[config.mk]
export PLATFORM = ihp-sg13g2
export DESIGN_NAME = lmsm_sequencer
export DESIGN_NICKNAME = d
export VERILOG_FILES = /design/src/rtl/lmsm_sequencer.sv
export SDC_FILE = /design/constraint.sdc
export NUM_CORES = 1
export LEC_CHECK = 0
export BUFFER_PORTS_ARGS = -buffer_cell sg13g2_buf_2
export CORE_ASPECT_RATIO = 1.25
export CORE_UTILIZATION = 30
export CTS_BUF_LIST = sg13g2_buf_2 sg13g2_buf_4 sg13g2_buf_8
export CTS_CLUSTER_DIAMETER = 40
export DETAILED_ROUTE_END_ITERATION = 12
export GPL_TIMING_DRIVEN = 0
export PLACE_DENSITY_LB_ADDON = 0.3
export SYNTH_ARGS = -nofsm -noshare
export SYNTH_HDL_FRONTEND = slang
export SYNTH_SLANG_ARGS = --single-unit
[constraint.sdc]
create_clock -name clk -period 1.1 [get_ports clk]
set_input_delay 0.22 -clock clk [delete_from_list [all_inputs] [get_ports clk]]
set_output_delay 0.22 -clock clk [all_outputs]
set_load 0.01 [all_outputs]
[src/rtl/lmsm_sequencer.sv]
// rtl/lmsm_sequencer.sv - LM/SM multi-cycle sequencer; LMSM_BASE_WB_EN adds base register write-back in DONE
module lmsm_sequencer (
  input  logic        clk,
  input  logic        reset,
  input  logic        start,
  input  logic        is_store,
  input  logic [15:0] base_addr,
  input  logic [7:0]  reg_mask,
  input  logic [2:0]  base_sel,
  output logic        busy,
  output logic        done,
  output logic [15:0] mem_read_add,
  input  logic [15:0] mem_rdata,
  output logic [15:0] mem_write_add,
  output logic [15:0] mem_wdata,
  output logic        mem_write_n,
  output logic [2:0]  rf_read_sel,
  input  logic [15:0] rf_read_data,
  output logic [2:0]  rf_write_sel,
  output logic [15:0] rf_write_data,
  output logic        rf_write_en
);

  localparam logic [1:0] ST_IDLE = 2'd0;
  localparam logic [1:0] ST_XFER = 2'd1;
  localparam logic [1:0] ST_DONE = 2'd2;

  logic [1:0]  state;
  logic [7:0]  mask_r;
  logic [15:0] ptr;
  logic        store_r;
  logic [2:0]  idx;
  logic [7:0]  mask_next;

`ifdef LMSM_BASE_WB_EN
  logic [2:0]  base_sel_r;

  // base register index is captured with start and written back in DONE
  always_ff @(posedge clk) begin
    if (!reset) begin
      base_sel_r <= 3'd0;
    end else if (state == ST_IDLE && start) begin
      base_sel_r <= base_sel;
    end
  end
`else
  logic unused_base_sel;
  assign unused_base_sel = ^base_sel;
`endif

  // index of the lowest pending register; the highest-priority hit is written last
  always_comb begin
    idx = 3'd0;
    for (int i = 7; i >= 0; i--) begin
      if (mask_r[i]) idx = 3'(i);
    end
  end

  // clearing the lowest set bit matches the register chosen by idx
  assign mask_next = mask_r & (mask_r - 8'd1);

  // control state, pending mask and address pointer
  always_ff @(posedge clk) begin
    if (!reset) begin
      state   <= ST_IDLE;
      mask_r  <= 8'd0;
      ptr     <= 16'd0;
      store_r <= 1'b0;
    end else begin
      case (state)
        ST_IDLE: begin
          if (start) begin
            mask_r  <= reg_mask;
            ptr     <= base_addr;
            store_r <= is_store;
            state   <= (reg_mask == 8'd0) ? ST_DONE : ST_XFER;
          end
        end
        ST_XFER: begin
          mask_r <= mask_next;
          ptr    <= ptr + 16'd1;
          if (mask_next == 8'd0) state <= ST_DONE;
        end
        ST_DONE: state <= ST_IDLE;
        default: state <= ST_IDLE;
      endcase
    end
  end

  // port outputs; everything returns to idle values while reset is held low
  always_comb begin
    busy          = 1'b0;
    done          = 1'b0;
    mem_read_add  = 16'd0;
    mem_write_add = 16'd0;
    mem_wdata     = 16'd0;
    mem_write_n   = 1'b1;
    rf_read_sel   = 3'd0;
    rf_write_sel  = 3'd0;
    rf_write_data = 16'd0;
    rf_write_en   = 1'b0;
    if (reset) begin
      case (state)
        ST_XFER: begin
          busy = 1'b1;
          if (store_r) begin
            rf_read_sel   = idx;
            mem_write_add = ptr;
            mem_wdata     = rf_read_data;
            mem_write_n   = 1'b0;
          end else begin
            mem_read_add  = ptr;
            rf_write_sel  = idx;
            rf_write_data = mem_rdata;
            rf_write_en   = 1'b1;
          end
        end
        ST_DONE: begin
          done = 1'b1;
`ifdef LMSM_BASE_WB_EN
          rf_write_en   = 1'b1;
          rf_write_sel  = base_sel_r;
          rf_write_data = ptr;
`endif
        end
        default: ;
      endcase
    end
  end

endmodule
==> impl_metrics.toml, run 1 <==
[yosys]
synth.largest_area_cell = "dfrbpq_1"
synth_top_area_share_pct = 34.6
synth.cell_area_um2 = 3820
yosysSeqAreaShare_pct = 34.6
ys_ff_latch = 27
synth_area_per_cell_um2 = 12.6
ys_types = 30
synth-warning-count = 1
synth_area_leaders = "dfrbpq_1, and2_1, nor2_1"
syn_inst = 304

[sta]
post-route-period-util_pct = 136
finalHoldViolCount = 0
drv_fanout = 0
rsz0062_at_grt = "yes"
drv_slew = 0
fin_crit_ps = 1490
setup_viol = 84
fmax_mhz = 670
finalSetupTns_ps = -24150
whs_ps = 193
fin_skew_ps = 8.34
worst_pin_slew_ps = 215
worst_slack_ps = -393
slew_headroom_pct = 91.4

[floorplanning]
die_area_um2 = 21900
rows = 33
tapCellCount = 0
ios = 137
die_h_um = 161
start_util_pct = 30.5
core_um2 = 12500
die_width_um = 136

[cts]
cts_root_buf = "buf_4"
insertion_delay_ps = 200
cts_max_level = 2
cts_made_buffers = 5
cts.sinks = 27
cts_tree = "built"
cts_buffer_depth = 2
clkTransAtPathRegs_ps = 50
ctsHoldBuffers = 0

[setup_path]
cp-end-kind = "output port"
critPathRequiredTime_ps = 880
cp.arrival_ps = 1270
worstSetupPathType = "flop to output port"
cp_cell_sequence = "nor2b_2 -> nand2_2 -> or2_2 -> buf_16 -> inv_8 -> buf_16 -> buf_16 -> buf_16 -> and2_1 -> buf_2"
start_kind = "flop"
crit_buf_inv = 6
cpMaxStageDelayCell = "dfrbpq_2"
worst-path-max-fanout = 8
critPathMaxStageDelay_ps = 200
cp_top_family = "simple AND/OR/NAND/NOR gates"
cpMostUsedCell = "buf_16"

[worst_hold_path]
hold_path_class = "input pin to flop"

[power]
p_leak_nw = 420
power_density_nw_per_um2 = 479
ir_drop_v = 0.00783

[outcome]
violations = "negative setup slack"
status = "complete, but fails checks"

[detailed_routing]
drc = 0
antenna_left = 0
vias = 2853
drt_pass1_iterations = 4
wirelength_um = 13500
viasPerCell = 5.32
wl_per_cell_um = 25.3
drt-initial-drc-count = 153

[finish]
drive_gt1_share_pct = 42.7
fin_util_pct = 52.8
post-route-cell-area_um2 = 6600
antenna_cells = 0
syn_to_final_growth_pct = 72.8
layout.nets = 600
fillers = 742

[global_routing]
grt.total_usage_pct = 7.91
grt_max_degree = 9
antenna_found_initial = 0
grt_pass1_vias = 2759
grt_pass1_wl_um = 19500
grt_overflow = 0

[placed_design]
io_buffer_count = 133
place_hpwl_um = 10500
gp_congestion = 0.513
postPlaceCellArea_um2 = 5490

[flow_run]
maxCapViolations = 0
area by class of cell:
cell class | instances | area (µm²) | share of cell area, %
flip-flops and latches | 27 | 1340 | 20.3
tie cells | 27 | 196 | 2.97
multi-input cells | 240 | 2370 | 35.9
inverters | 19 | 132 | 2.01
clock buffers | 5 | 72.6 | 1.10
repair buffers | 207 | 2290 | 34.7
plain buffers | 10 | 192 | 2.91
clock inverters | 1 | 5.44 | 0.0824
layer usage:
| layer | up-vias | GRT usage, % | wire (µm) |
|---|---|---|---|
| Metal3 | 91 | 11.2 | 5670 |
| Metal4 | 0 | 0.413 | 611 |
| Metal1 | 1490 | - | - |
| Metal5 | - | 0 | 0 |
| Metal2 | 1272 | 21.0 | 7260 |
placed cells by master (no fill, tap or decap), types with 2 or more instances in the layout:
master	instances
nand3_1	10
nor3_2	3
nor4_2	3
a221oi_1	9
nor3_1	11
buf_2	144
nor4_1	3
xnor2_1	3
a22oi_1	8
buf_8	15
inv_1	16
nor2_2	19
and3_1	5
and2_1	55
dfrbpq_2	10
or2_2	2
a21o_1	3
and2_2	2
tiehi	27
nand2b_1	3
nand4_1	4
a21oi_1	11
o21ai_1	28
buf_1	45
nor2b_1	3
nand2_1	15
nor2_1	23
or2_1	5
a21oi_2	2
inv_2	2
dfrbpq_1	17
nand2_2	5
inv_8	2
nand3b_1	2
buf_4	8
buf_16	10
logic make-up after synthesis:
group / after synthesis / share of synthesized area, %
AOI/OAI and AO/OA: 61 / 16.4
xor gates and xnor gates: 4 / 1.52
buffers and inverters: 36 / 6.60
DFF: 27 / 34.6
other: 1 / 0.190
and+or+nand+nor: 175 / 40.6
what timing repair did:
action,in CTS,in global routing
setup buffers,33,27
gates resized for setup,81,43
setup endpoints to repair,100,99
pin swaps,29,18
report_power, final:
group	internal, mW	switching (mW)
clock network	0.172	0.228
logic	0.584	0.566
registers	1.52	0.101
stage by stage:
stage	total power, mW	cells	setup WS, ps
after CTS	3.08	516	-477
after detailed placement	2.48	483	-1040
after floorplan	2.13	330	-4.53
after global routing	3.32	536	-478
after global placement	2.42	463	-219
final	3.17	536	-393
cell usage after synthesis:
| cell | number |
|---|---|
| nor3_2 | 1 |
| buf_2 | 9 |
| buf_4 | 1 |
| a221oi_1 | 9 |
| inv_1 | 18 |
| a21oi_1 | 13 |
| nor4_1 | 4 |
| nand4_1 | 4 |
| nor2b_2 | 1 |
| or2_1 | 6 |
| nor3_1 | 13 |
| dfrbpq_1 | 27 |
| nand2b_1 | 4 |
| nor2_1 | 42 |
| or2_2 | 1 |
| tiehi | 1 |
| nor4_2 | 2 |
| xnor2_1 | 3 |
| nand3_1 | 10 |
| and2_1 | 57 |
| buf_1 | 7 |
| a22oi_1 | 8 |
| and3_1 | 5 |
| nand2_1 | 20 |
| o21ai_1 | 28 |
| xor2_1 | 1 |
| inv_2 | 1 |
| nand3b_1 | 2 |
| nor2b_1 | 3 |
| a21o_1 | 3 |
state kept, by name, summed over array words and instances (netlist names):
register / flops
ptr: 16
store_r: 1
state: 2
mask_r: 8
tightest hold or removal path: stages:
cell and delay, ps:
buf_2 60, nand2_1 30, a21oi_1 50
worst paths after layout:
| path | start | end | slack [ps] | depth (start not counted) |
|---|---|---|---|---|
| setup / recovery | state[0]$_SDFFE_PN0P_ | mem_read_add[8] | -390 | 10 |
| hold / removal | is_store | store_r$_SDFFE_PN0P_ | 190 | 3 |
| setup reg to reg | ptr[2]$_SDFFE_PN0P_ | ptr[15]$_SDFFE_PN0P_ | -90 | 8 |
| hold reg to reg | store_r$_SDFFE_PN0P_ | store_r$_SDFFE_PN0P_ | 320 | 2 |
Note: power is estimated with default switching activity, not from simulation.
==> inputs of run 2 (changes only) <==
--- a/config.mk
+++ b/config.mk
@@ -12,7 +12,6 @@
 export CTS_CLUSTER_DIAMETER = 40
 export DETAILED_ROUTE_END_ITERATION = 12
 export GPL_TIMING_DRIVEN = 0
-export PLACE_DENSITY_LB_ADDON = 0.3
 export SYNTH_ARGS = -nofsm -noshare
 export SYNTH_HDL_FRONTEND = slang
 export SYNTH_SLANG_ARGS = --single-unit
==> impl_metrics.toml, run 2 (synthesis results as in run 1) <==
[outcome]
status = "complete, but fails checks"
violations = "negative setup slack"

[sta]
rsz0062_at_grt = "yes"
worst_slack_ps = -403
drv_slew = 0
slew_headroom_pct = 92.4
fin_crit_ps = 1500
finalSetupTns_ps = -24990
setup_viol = 80
worst_pin_slew_ps = 189
finalHoldViolCount = 0
fmax_mhz = 665
drv_fanout = 0
whs_ps = 188
post-route-period-util_pct = 137
fin_skew_ps = 4.37

[finish]
fin_cells = 531
syn_to_final_growth_pct = 73.9
layout.nets = 595
seqCellArea_um2 = 1340
regMostFlops = "ptr"
fillers = 725
largestRegisters = "ptr: 16 flops, mask_r: 8 flops, state: 2 flops"
largest_reg_flops = 16
antenna_cells = 0
multi_input_area_um2 = 2360
final_cell_mix = "buf_2, and2_1, buf_1"
drive_gt1_share_pct = 42.0
layout_commonest_cell = "buf_2"

[floorplanning]
die_h_um = 161
ios = 137
die_width_um = 136
start_util_pct = 30.5
rows = 33
core_um2 = 12500
tapCellCount = 0
die_area_um2 = 21900

[flow_run]
maxCapViolations = 0

[setup_path]
cp-end-kind = "output port"
critPathRequiredTime_ps = 880
crit_buf_inv = 6
regToRegStartpoint = "ptr[8]$_SDFFE_PN0P_"
cpMaxStageDelayCell = "dfrbpq_2"
critPathMaxStageDelay_ps = 210
r2r_end = "ptr[12]$_SDFFE_PN0P_"
cp.arrival_ps = 1280
worstSetupPathType = "flop to output port"
r2r_slack_ps = -70
worst-path-max-fanout = 8
start_kind = "flop"
cpMostUsedCell = "buf_16"
worst-r2r-cell-count = 6
cp_top_family = "simple AND/OR/NAND/NOR gates"
cp_cell_sequence = "nor2b_2 -> nand2_2 -> or2_2 -> buf_16 -> inv_8 -> buf_16 -> buf_16 -> buf_16 -> and2_1 -> buf_2"

[detailed_routing]
drt_pass1_iterations = 4
drc = 0
wirelength_um = 13800
viasPerCell = 5.42
antenna_left = 0
wl_per_cell_um = 26.0
vias = 2879
drt-initial-drc-count = 214

[cts]
cts_made_buffers = 5
insertion_delay_ps = 200
cts_max_level = 2
clkTransAtPathRegs_ps = 50
cts_root_buf = "buf_4"
cts_tree = "built"
ctsHoldBuffers = 0
cts.sinks = 27
cts_buffer_depth = 2

[placed_design]
gp_congestion = 0.559
io_buffer_count = 133
dp.cells = 483
place_hpwl_um = 10600

[power]
power.share.switching_pct = 28.1
p_int_mw = 2.29
ir_drop_v = 0.00789
power_density_nw_per_um2 = 479
p_leak_nw = 423
clkPwrFrac_pct = 12.6
power.share.sequential_pct = 50.5
combPwrFrac_pct = 36.9
p_sw_mw = 0.894

[global_routing]
grt_overflow = 0
grt_max_degree = 9
antenna_found_initial = 0
grt_pass1_wl_um = 19400
grt_pass1_vias = 2674
grt.total_usage_pct = 8.01

[worst_hold_path]
hold_path_class = "input pin to flop"
holdPathStages = 3
holdPathEnd = "store_r$_SDFFE_PN0P_"
holdCritStartpoint = "is_store"
==> run 2: worst register-to-register path: cells and delay by family (launching register included) <==
kind | cells | stage delay [ps]
AO/OA/AOI/OAI | 1 | 140
XOR/XNOR | 1 | 130
buffers and inverters | 1 | 130
flip-flops | 1 | 200
AND/OR/NAND/NOR | 3 | 450
==> run 2: repair_timing <==
action / CTS / global route
pin swaps: 30 / 16
setup buffers: 34 / 25
setup endpoints to repair: 99 / 100
resized for setup: 83 / 44
==> run 2: layout make-up <==
type	instances	area share (%)
flip-flops and latches	27	20.1
clock inverters	1	0.0819
repair buffers	202	34.9
inverters	19	1.99
multi-input cells	240	35.5
tie cells	27	2.95
plain buffers	10	3.36
clock buffers	5	1.09
==> run 2: through the flow <==
| stage | utilization [%] | total power, mW | cell area, µm² | setup WS (ps) |
|---|---|---|---|---|
| 4_1_cts | 50.7 | 3.07 | 6340 | -484 |
| 6_report | 53.1 | 3.18 | 6640 | -403 |
| 3_3_place_gp | 42.7 | 2.41 | 5340 | -209 |
| 2_1_floorplan | - | 2.13 | 4140 | -4.53 |
| 5_1_grt | 53.1 | 3.34 | 6640 | -468 |
| 3_5_place_dp | 43.8 | 2.47 | 5490 | -998 |
==> run 2: worst max-delay path by stage <==
stage                                from  cells past startpoint                endpoint  slack, ps
floorplan           state[0]$_SDFFE_PN0P_                      8        mem_read_add[11]         -5
global placement                    start                      6  mask_r[3]$_SDFFE_PN0P_       -210
detailed placement  state[0]$_SDFFE_PN0P_                     13         mem_read_add[3]      -1000
CTS                 state[0]$_SDFFE_PN0P_                     12       rf_write_data[11]       -480
global route        state[0]$_SDFFE_PN0P_                     10       rf_write_data[14]       -470
finish              state[0]$_SDFFE_PN0P_                     10       rf_write_data[14]       -400
==> run 2: power by group through the flow <==
stage                     Sequential (mW)  Combinational [mW]  Clock [mW]
after floorplan                      1.59               0.534           0
after global placement               1.62               0.794           0
after detailed placement             1.63               0.845           0
after CTS                            1.61                1.06       0.405
after global routing                 1.62                1.28       0.436
final                                1.61                1.18       0.400
==> run 2: routing by layer <==
| layer | track usage (%) | up-vias | wire (µm) | part of all wire [%] |
|---|---|---|---|---|
| Metal1 | - | 1473 | - | - |
| Metal2 | 21.5 | 1289 | 7370 | 53 |
| Metal3 | 11.5 | 115 | 5600 | 41 |
| Metal4 | 0 | 2 | 837 | 6.1 |
| Metal5 | 0 | - | 14 | 0.10 |
==> inputs of run 3 (changes only) <==
--- a/config.mk
+++ b/config.mk
@@ -12,6 +12,7 @@
 export CTS_CLUSTER_DIAMETER = 40
 export DETAILED_ROUTE_END_ITERATION = 12
 export GPL_TIMING_DRIVEN = 0
+export REMOVE_ABC_BUFFERS = 1
 export SYNTH_ARGS = -nofsm -noshare
 export SYNTH_HDL_FRONTEND = slang
 export SYNTH_SLANG_ARGS = --single-unit
==> constraint.sdc (replaced) <==
create_clock -name clk -period 1.9 [get_ports clk]
set_input_delay 0.38 -clock clk [delete_from_list [all_inputs] [get_ports clk]]
set_output_delay 0.38 -clock clk [all_outputs]
set_load 0.01 [all_outputs]
==> impl_metrics.toml, run 3 (synthesis results as in run 1) <==
[setup_path]
cp.arrival_ps = 1380
start_kind = "flop"
critPathRequiredTime_ps = 1520
cp-end-kind = "output port"
worstSetupPathType = "flop to output port"
worst-path-max-fanout = 8

[cts]
insertion_delay_ps = 200
cts_max_level = 2
cts.sinks = 27
clkTransAtPathRegs_ps = 50
cts_buffer_depth = 2
cts_made_buffers = 5
cts_tree = "built"
cts_root_buf = "buf_4"
ctsHoldBuffers = 0

[finish]
final_cell_mix = "buf_2, and2_1, nor2_1"
regMostFlops = "ptr"
syn_to_final_growth_pct = 41.5
drive_gt1_share_pct = 33.0
layout_commonest_cell = "buf_2"
fillers = 853
largestRegisters = "ptr: 16 flops, mask_r: 8 flops, state: 2 flops"
post-route-cell-area_um2 = 5410
antenna_cells = 0
largest_reg_flops = 16
layout.nets = 543

[detailed_routing]
drc = 0
antenna_left = 0
drt-initial-drc-count = 123
drt_pass1_iterations = 4
metal2_length_um = 6290
viasPerCell = 5.29
dr_wl_metal4_um = 341
vias = 2535
wl_per_cell_um = 25.1
wirelength_um = 12000
wl_metal3_um = 5400

[global_routing]
grt.total_usage_pct = 7.16
grt_pass1_vias = 2539
antenna_found_initial = 0
grt_pass1_wl_um = 17600
grt_max_degree = 9
grt_overflow = 0

[sta]
drv_fanout = 0
worst_slack_ps = 143
post-route-period-util_pct = 92.5
finalSetupTns_ps = 0
slew_headroom_pct = 86.7
setup_viol = 0
rsz0062_at_grt = "no"
worst_pin_slew_ps = 334
drv_slew = 0
finalHoldViolCount = 0
fin_crit_ps = 1760
fmax_mhz = 569
fin_skew_ps = 5.82

[placed_design]
place_hpwl_um = 10000
postPlaceCellArea_um2 = 5270
gp_congestion = 0.520
io_buffer_count = 133
post-place-ws_ps = -330

[floorplanning]
ios = 137
start_util_pct = 30.5
die_width_um = 136
die_area_um2 = 21900
tapCellCount = 0
core_um2 = 12500
rows = 33
die_h_um = 161

[flow_run]
maxCapViolations = 0

[power]
ir_drop_v = 0.00419
p_leak_nw = 460
power_density_nw_per_um2 = 300
p_total_mw = 1.62

[outcome]
status = "complete, no violations"

[worst_hold_path]
hold_path_class = "flop to flop"
==> run 3: changes by cell type in the layout (fill, tap and decap cells not counted), moves of 3 or more <==
cell	change
buf_1	-22
buf_8	-17
nor2_1	+15
nor2_2	-15
buf_16	-11
dfrbpq_1	+7
dfrbpq_2	-7
nand2_1	+3
nand2_2	-3
nor3_1	+3
nor3_2	-3
==> run 3: final cells by class <==
cell class	instances	area, µm²	area share, %
repair buffers	160	1460	26.9
multi-input cells	240	2240	41.5
inverters	19	107	1.98
tie cells	27	196	3.62
flip-flops and latches	27	1320	24.5
clock inverters	1	5.44	0.101
clock buffers	5	72.6	1.34
==> run 3: worst max-delay path, stage by stage (launching register included) <==
cell	delay (ps)
dfrbpq_2	220
buf_8	90
nor2b_2	150
nand2_2	70
inv_1	50
and2_2	130
buf_4	120
inv_2	50
buf_4	100
nor2_1	80
buf_2	110
==> run 3: routing by layer <==
| metal | share of wire [%] | track usage (%) | vias to the layer above |
|---|---|---|---|
| Metal4 | 2.8 | 0 | 0 |
| Metal1 | - | - | 1368 |
| Metal3 | 45 | 11.2 | 56 |
| Metal2 | 52 | 18.0 | 1111 |
| Metal5 | 0 | 0 | - |
==> run 3: repair_timing <==
item                                    in CTS  in global routing
gates cloned                                 0                  0
endpoints found under the setup margin      72                 30
setup buffers                                1                  2
resized for setup                           12                  8
pin swaps                                    0                  1
==> run 3: worst paths after layout <==
| path | from | endpoint | slack [ps] | cells past startpoint |
|---|---|---|---|---|
| hold / removal | store_r$_SDFFE_PN0P_ | store_r$_SDFFE_PN0P_ | 320 | 2 |
| setup reg to reg | state[0]$_SDFFE_PN0P_ | ptr[9]$_SDFFE_PN0P_ | 340 | 9 |
| hold reg to reg | store_r$_SDFFE_PN0P_ | store_r$_SDFFE_PN0P_ | 320 | 2 |
| setup / recovery | state[0]$_SDFFE_PN0P_ | mem_write_add[10] | 140 | 10 |
==> run 3: power by group <==
part           internal (mW)  switching [mW]
registers              0.872          0.0600
clock network         0.0992           0.126
logic                  0.201           0.265
==> run 3: stage by stage <==
step	util (%)	hold WS [ps]	std cells
CTS	42.8	317	477
detailed placement	42.1	303	473
floorplan	-	285	313
global placement	40.5	295	446
finish	43.2	320	479
global route	43.2	348	479
